### config.mk
export PLATFORM = ihp-sg13g2
export DESIGN_NAME = debounce_scan
export DESIGN_NICKNAME = d
export VERILOG_FILES = /design/src/rtl/debounce_scan.sv
export SDC_FILE = /design/constraint.sdc
export NUM_CORES = 1
export LEC_CHECK = 0
export BUFFER_PORTS_ARGS = -buffer_cell sg13g2_buf_2
export CORE_MARGIN = 20
export CORE_UTILIZATION = 56
export DETAILED_ROUTE_END_ITERATION = 6
export PLACE_DENSITY = 0.85
export SLEW_MARGIN = 10
export SYNTH_ARGS = -nofsm -noshare
export SYNTH_HDL_FRONTEND = slang
export SYNTH_SLANG_ARGS = --single-unit
export TNS_END_PERCENT = 10
### constraint.sdc
create_clock -name i_clk -period 1.2 [get_ports i_clk]
set_input_delay 0.18 -clock i_clk [delete_from_list [all_inputs] [get_ports i_clk]]
set_output_delay 0.18 -clock i_clk [all_outputs]
set_load 0.005 [all_outputs]
### src/rtl/debounce_scan.sv
// Multi-channel debouncer: shared prescaler + round-robin scan FSM, per-channel stability counters.
// Latency: 2 sync cycles + tick wait + (STABLE_CNT-1) tick periods + idx+1 cycles to o_deb/o_rise/o_fall.
// Backpressure: none; i_en=0 freezes tick generation, a started scan always runs to completion.
module debounce_scan #(
  parameter int N_CH        = 4,
  parameter int PRESC_WIDTH = 8,
  parameter int STABLE_CNT  = 4
) (
  input  logic            i_clk,
  input  logic            i_arst_n,
  input  logic [N_CH-1:0] i_sig,
  input  logic            i_en,
  output logic [N_CH-1:0] o_deb,
  output logic [N_CH-1:0] o_rise,
  output logic [N_CH-1:0] o_fall,
  output logic            o_busy
);

  localparam int CW = $clog2(STABLE_CNT) + 1;
  localparam int IW = (N_CH > 1) ? $clog2(N_CH) : 1;
  localparam logic [CW-1:0] CNT_LAST = CW'(STABLE_CNT - 1);
  localparam logic [IW-1:0] IDX_LAST = IW'(N_CH - 1);

  typedef enum logic {IDLE, SCAN} state_t;

  logic [N_CH-1:0]        sync1_q, sync2_q;
  logic [PRESC_WIDTH-1:0] presc_q;
  logic                   tick;
  state_t                 state_q, state_d;
  logic [IW-1:0]          idx_q, idx_d;
  logic [CW-1:0]          cnt_q [N_CH];
  logic [CW-1:0]          cnt_d [N_CH];
  logic [N_CH-1:0]        deb_q, deb_d;
  logic [N_CH-1:0]        rise_q, rise_d;
  logic [N_CH-1:0]        fall_q, fall_d;

  // Two-flop synchronizer on every raw input bit.
  always_ff @(posedge i_clk or negedge i_arst_n) begin
    if (!i_arst_n) begin
      sync1_q <= '0;
      sync2_q <= '0;
    end else begin
      sync1_q <= i_sig;
      sync2_q <= sync1_q;
    end
  end

  // Free-running prescaler, frozen while disabled; wraps naturally at all-ones.
  always_ff @(posedge i_clk or negedge i_arst_n) begin
    if (!i_arst_n) begin
      presc_q <= '0;
    end else if (i_en) begin
      presc_q <= presc_q + PRESC_WIDTH'(1);
    end
  end

  assign tick = i_en && (presc_q == '1);

  // Scan sequencer: a tick in IDLE starts a walk over all channels, one per clock.
  always_comb begin
    state_d = state_q;
    idx_d   = idx_q;
    unique case (state_q)
      IDLE: begin
        if (tick) begin
          state_d = SCAN;
          idx_d   = '0;
        end
      end
      SCAN: begin
        if (idx_q == IDX_LAST) begin
          state_d = IDLE;
          idx_d   = '0;
        end else begin
          idx_d = idx_q + IW'(1);
        end
      end
      default: begin
        state_d = IDLE;
        idx_d   = '0;
      end
    endcase
  end

  // Evaluate the channel under the scan pointer; all other channels hold.
  always_comb begin
    deb_d  = deb_q;
    cnt_d  = cnt_q;
    rise_d = '0;
    fall_d = '0;
    if (state_q == SCAN) begin
      for (int k = 0; k < N_CH; k++) begin
        if (idx_q == IW'(k)) begin
          if (sync2_q[k] == deb_q[k]) begin
            cnt_d[k] = '0;
          end else if (cnt_q[k] == CNT_LAST) begin
            deb_d[k]  = sync2_q[k];
            cnt_d[k]  = '0;
            rise_d[k] = sync2_q[k];
            fall_d[k] = ~sync2_q[k];
          end else begin
            cnt_d[k] = cnt_q[k] + CW'(1);
          end
        end
      end
    end
  end

  // State, pointer, counters and registered outputs.
  always_ff @(posedge i_clk or negedge i_arst_n) begin
    if (!i_arst_n) begin
      state_q <= IDLE;
      idx_q   <= '0;
      deb_q   <= '0;
      rise_q  <= '0;
      fall_q  <= '0;
      for (int k = 0; k < N_CH; k++) begin
        cnt_q[k] <= '0;
      end
    end else begin
      state_q <= state_d;
      idx_q   <= idx_d;
      deb_q   <= deb_d;
      rise_q  <= rise_d;
      fall_q  <= fall_d;
      for (int k = 0; k < N_CH; k++) begin
        cnt_q[k] <= cnt_d[k];
      end
    end
  end

  assign o_deb  = deb_q;
  assign o_rise = rise_q;
  assign o_fall = fall_q;
  assign o_busy = (state_q == SCAN);

endmodule

==> results of run 1 <==
[final cells by class]
type	count	area, um2
Clock buffer	9	130.6
Clock inverter	5	27.22
Fill cell	249	1854
Inverter	15	81.65
Multi-Input combinational cell	94	981.6
Sequential cell	43	2107
Timing Repair Buffer	29	264.9
[through the flow]
| step | setup slack (ps) | cell area [um2] | util | hold slack, ps |
|---|---|---|---|---|
| after floorplan | 321.9 | 3262 | - | 183.6 |
| after global placement | 292.4 | 3435 | 0.6306 | 184.0 |
| after detailed placement | 242.6 | 3435 | 0.6306 | 186.9 |
| after CTS | 217.9 | 3593 | 0.6596 | 29.88 |
| after global routing | 166.2 | 3593 | 0.6596 | 13.75 |
| final | 212.5 | 3593 | 0.6596 | 41.45 |
[cell families (layout without fill, tap and decap cells)]
| family | Yosys count | in the layout | share of synthesized area |
|---|---|---|---|
| XOR/XNOR | 13 | 13 | 0.05784 |
| AO/OA/AOI/OAI | 17 | 17 | 0.04891 |
| AND/OR/NAND/NOR | 60 | 60 | 0.1719 |
| multiplexers | 4 | 4 | 0.02225 |
| buffers and inverters | 18 | 58 | 0.05339 |
| flip-flops | 43 | 43 | 0.6457 |
[final timing paths]
path | slack (ps) | startpoint | endpoint
worst min-delay path | 40 | i_sig[1] | sync1_q[1]
min in group asynchronous | 190 | i_arst_n | o_rise[3]
max in group asynchronous | 690 | i_arst_n | cnt_q[11]
worst max-delay path | 210 | o_busy | o_deb[3]
worst max register to register | 210 | o_busy | o_deb[3]
worst min register to register | 200 | sync1_q[0] | sync2_q[0]
[per-layer routing]
layer   global-route usage  routed length (um)  up-vias
Metal1                   -                   -      635
Metal2              0.1307                2560      513
Metal3             0.06432                1661       20
Metal4                   0                  60        0
Metal5                   0                   0        -
[synth_stat cells]
library cell	count	share of area
o21ai_1	9	0.025
or2_1	1	0.0028
buf_8	2	0.014
a22oi_1	3	0.010
buf_16	1	0.014
a21oi_1	5	0.014
nand4_1	6	0.020
inv_1	15	0.025
mux2_1	4	0.022
nor3_1	11	0.031
xor2_1	6	0.027
nand3_1	8	0.022
and4_1	1	0.0044
nor2b_1	10	0.028
dfrbpq_1	43	0.65
nand2_1	9	0.020
xnor2_1	7	0.031
and3_1	1	0.0039
nand3b_1	3	0.012
nor2_1	3	0.0067
nand2b_1	5	0.014
or3_1	2	0.0078
[power by group through the flow]
stage	clock, mW	sequential [mW]	combinational (mW)
2_1_floorplan	0	2.16	0.0776
3_3_place_gp	0	2.17	0.116
3_5_place_dp	0	2.18	0.119
4_1_cts	0.611	2.16	0.122
5_1_grt	0.660	2.17	0.133
6_report	0.591	2.16	0.119
[cell usage in the layout (no fill, tap or decap), types with 4 or more instances in the layout]
cell type / count
a21oi_1: 5
buf_1: 7
buf_2: 21
buf_4: 9
dfrbpq_1: 43
inv_1: 20
mux2_1: 4
nand2_1: 9
nand2b_1: 5
nand3_1: 8
nand4_1: 6
nor2b_1: 10
nor3_1: 11
o21ai_1: 9
xnor2_1: 7
xor2_1: 6
[sequential cells by signal, summed over array words and instances, names as in the netlist]
signal   count
cnt_q       12
idx_q        2
o_busy       1
o_deb        4
o_fall       4
o_rise       4
presc_q      8
sync1_q      4
sync2_q      4
==> impl_metrics.yaml, run 1 <==
status:
  status: "completed"
pwr:
  clkPwrFrac: 0.206
  p_int_mw: 2.440
  pwr-share-seq: 0.752
  p_switching_uw: 426.1
  power.density_cell_area_nw_per_um2: 797.8
  leakage_nw: 136.4
  total_power_mw: 2.866
  power_frac_comb: 0.041
  swShare: 0.1487
  ir_drop_mv: 6.057
global_route:
  grt_pass1_vias: 1155
  antenna_found_initial: 0
  grt_pass1_wl_um: 6904
  grt_use_total: 0.04661
  grt_max_degree: 9
  grt-ovfl-total: 0
worst_hold_path:
  hold_depth: 1
  hp-class: "in -> reg"
place:
  dp.cells: 181
  finalWeightedCongestion: 0.5150
  numPortBuffers: 19
  dp_hpwl_um: 3223
route:
  drc: 0
  ant_nets: 0
  vias_per_cell: 5.990
  drt_wl_total_um: 4282
  wl_per_cell_um: 21.96
  drt_iter0_drc: 72
  num_vias: 1168
  drt_pass1_iterations: 4
timing:
  slew_headroom: 0.9092
  clock-skew-final_ps: 4.099
  tightest_slew_ps: 227.8
  final_hold_viol_count: 0
  rsz0062_at_grt: "false"
  drv_fanout: 0
  setup_violations: 0
  final_max_slew_viol_count: 0
  finalCritPeriodShare: 0.8229
  fmax_mhz: 1013
  period_needed_ps: 987.5
  fin_setup_tns_ps: 0
setup_path:
  cp_slowest_stage_delay_ps: 220
  cp_data_arrival_time_ps: 1090
  end_kind: "register"
  crit_buf_inv: 1
  crit_required_ps: 1300
  worstPathCellList: "buf_1, nand3_1, or3_1, mux2_1"
  reg2reg_depth: 4
  crit_cells: 4
  worst-path-max-fanout: 7
  startpoint_type: "register"
  critPathSlowestCell: "dfrbpq_1"
  crit_family: "simple AND/OR/NAND/NOR gates"
  path_class: "reg -> reg"
cts:
  path_clk_slew_ps: 40
  htreeDepth: 3
  postCtsSetupBuffers: 0
  hold_buffers: 0
  cts.sinks: 43
  cts_resized: 0
  cts_max_path_buffers: 2
  cts_made_buffers: 9
  tritoncts: "done"
  root_buffer: "buf_4"
  clk_latency_ps: 220
floorplanning:
  die_h_um: 116.3
  start_util: 0.5989
  core-area_um2: 5447
  num_rows: 19
  die-area_um2: 13530
  io_pins: 20
  tap_cells: 0
  die_w_um: 116.3
run:
  cap_violations: 0
yosys:
  postSynthCellCount: 155
  yosysWarnings: 1
  synth_area_per_cell_um2: 21.05
  synth_nets: 162
  ys_seq_elements: 43
  synth-seq-area-share: 0.6457
  yosys.cell_types.count: 22
  syn-cell-area_um2: 3262
cells_and_area:
  final_layout_size_suffix_gt1_frac: 0.1590
  syn2layout_area_growth_pct: 10.12
  diodes: 0
  finalNonFillerCells: 195
  num-nets-final: 199
Note: power is estimated with default switching activity, not from simulation.
==> run 2: changes to the inputs <==
==> constraint.sdc (replaced) <==
create_clock -name i_clk -period 1 [get_ports i_clk]
set_input_delay 0.15 -clock i_clk [delete_from_list [all_inputs] [get_ports i_clk]]
set_output_delay 0.15 -clock i_clk [all_outputs]
set_load 0.005 [all_outputs]
==> run 2 against run 1 <==
Against the previous run: wire length is 6.5% higher; clock-buffer cell count did not move; maximum frequency up 10%; clock power increased by 21%; worst setup slack got worse by 110 ps; largest power group unchanged; global-route usage is 0.22 points higher; sequential share of layout area shrank 1.3 points.
==> impl_metrics.yaml, run 2 (synthesis results as in run 1) <==
setup_path:
  crit_path_end: "o_deb[1]"
  worstSetupStartpoint: "o_busy"
  r2r_setup_slack_ps: 100
  startpoint_type: "register"
  regToRegEndpoint: "o_deb[1]"
  crit_required_ps: 1100
  worst-path-max-fanout: 7
  reg2reg_depth: 3
  cp_data_arrival_time_ps: 1000
  r2r_start: "o_busy"
  path_class: "reg -> reg"
  end_kind: "register"
cells_and_area:
  design_area_um2: 3674
  largest_register_ffs: 12
  final_layout_size_suffix_gt1_frac: 0.1592
  num-nets-final: 205
  diodes: 0
  final_common_cell: "dfrbpq_1"
  syn2layout_area_growth_pct: 12.63
  final_cell_mix: "dfrbpq_1, buf_2, inv_1"
  reg_top3: "cnt_q: 12 flops, presc_q: 8 flops"
  regMostFlops: "cnt_q"
place:
  numPortBuffers: 19
  dpl_cell_area_um2: 3451
  finalWeightedCongestion: 0.5178
  post-place-ws_ps: 116.1
  dp_hpwl_um: 3292
timing:
  finalCritPeriodShare: 0.8965
  rsz0062_at_grt: "false"
  drv_fanout: 0
  setup_violations: 0
  final_max_slew_viol_count: 0
  fmax_mhz: 1115
  clock-skew-final_ps: 5.408
  final_hold_viol_count: 0
  fin_hold_ws_ps: 99.77
  tightest_slew_ps: 225.3
  fin_setup_tns_ps: 0
  period_needed_ps: 896.5
  slew_headroom: 0.9102
  fin_ws_ps: 103.5
floorplanning:
  die_w_um: 116.3
  io_pins: 20
  die-area_um2: 13530
  num_rows: 19
  start_util: 0.5989
  die_h_um: 116.3
  core-area_um2: 5447
  tap_cells: 0
route:
  drc: 0
  wl_per_cell_um: 22.68
  drt_wl_total_um: 4559
  vias_per_cell: 5.940
  drt_iter0_drc: 67
  drt-metal2-wl_um: 2775
  drt_pass1_iterations: 5
  wl_metal3_um: 1669
  ant_nets: 0
  wl_metal4_um: 103
  num_vias: 1194
cts:
  htreeDepth: 3
  path_clk_slew_ps: 50
  root_buffer: "buf_4"
  cts_made_buffers: 9
  clk_latency_ps: 220
  cts_resized: 0
  cts_max_path_buffers: 2
  tritoncts: "done"
  cts.sinks: 43
pwr:
  power.density_cell_area_nw_per_um2: 941.2
  leakage_nw: 130.0
  ir_drop_mv: 5.788
  total_power_mw: 3.458
run:
  cap_violations: 0
global_route:
  grt_pass1_wl_um: 7272
  grt_max_degree: 9
  antenna_found_initial: 0
  grt-ovfl-total: 0
  grt_use_total: 0.04878
  grt_pass1_vias: 1204
worst_hold_path:
  hp-class: "in -> reg"
status:
  status: "completed"
==> run 2: changes by cell type in the layout (fill, tap and decap cells not counted) <==
cell / previous run / this run
buf_1: 7 / 8
buf_2: 21 / 22
dlygate4sd3_1: 0 / 4
==> run 2: cell type report <==
type                            instances  area (um2)
Sequential cell                        43        2107
Timing Repair Buffer                   35       346.6
Clock buffer                            9       130.6
Clock inverter                          5       27.22
Multi-Input combinational cell         94       981.6
Fill cell                             261        1773
Inverter                               15       81.65
==> run 2: per-stage QoR <==
stage                 util  std cells
finish              0.6746        201
global route        0.6746        201
CTS                 0.6626        197
detailed placement  0.6336        183
global placement    0.6336        183
floorplan                -        155
==> run 2: report_power, final <==
group	switching, mW	internal, mW	total (mW)
Sequential	0.0825	2.50	2.58
Combinational	0.0687	0.0892	0.158
Clock	0.370	0.346	0.716
==> run 2: worst min-delay path by stage <==
stage,startpoint,end,slack (ps),cells past startpoint
after floorplan,i_sig[0],sync1_q[0],180,0
after global placement,sync1_q[1],sync2_q[1],180,0
after detailed placement,sync1_q[2],sync2_q[2],190,0
after CTS,i_sig[3],sync1_q[3],4,1
after global routing,i_en,presc_q[0],80,2
final,i_en,presc_q[0],100,2
==> run 2: layer usage <==
metal / vias to the layer above / global-route usage / part of all wire
Metal1: 647 / - / -
Metal2: 533 / 0.1341 / 0.61
Metal3: 12 / 0.06823 / 0.37
Metal4: 2 / 0.001394 / 0.023
Metal5: - / 0 / 0.0024
==> run 2: what timing repair did <==
item / CTS / global route
setup buffers: 0 / 0
hold buffers: 0 / 4
endpoints found under the hold margin: 0 / 4
==> run 2: critical path, cell delays in order (launching register included) <==
cell and delay (ps):
dfrbpq_1 240, nor2b_1 150, nand4_1 210, mux2_1 170
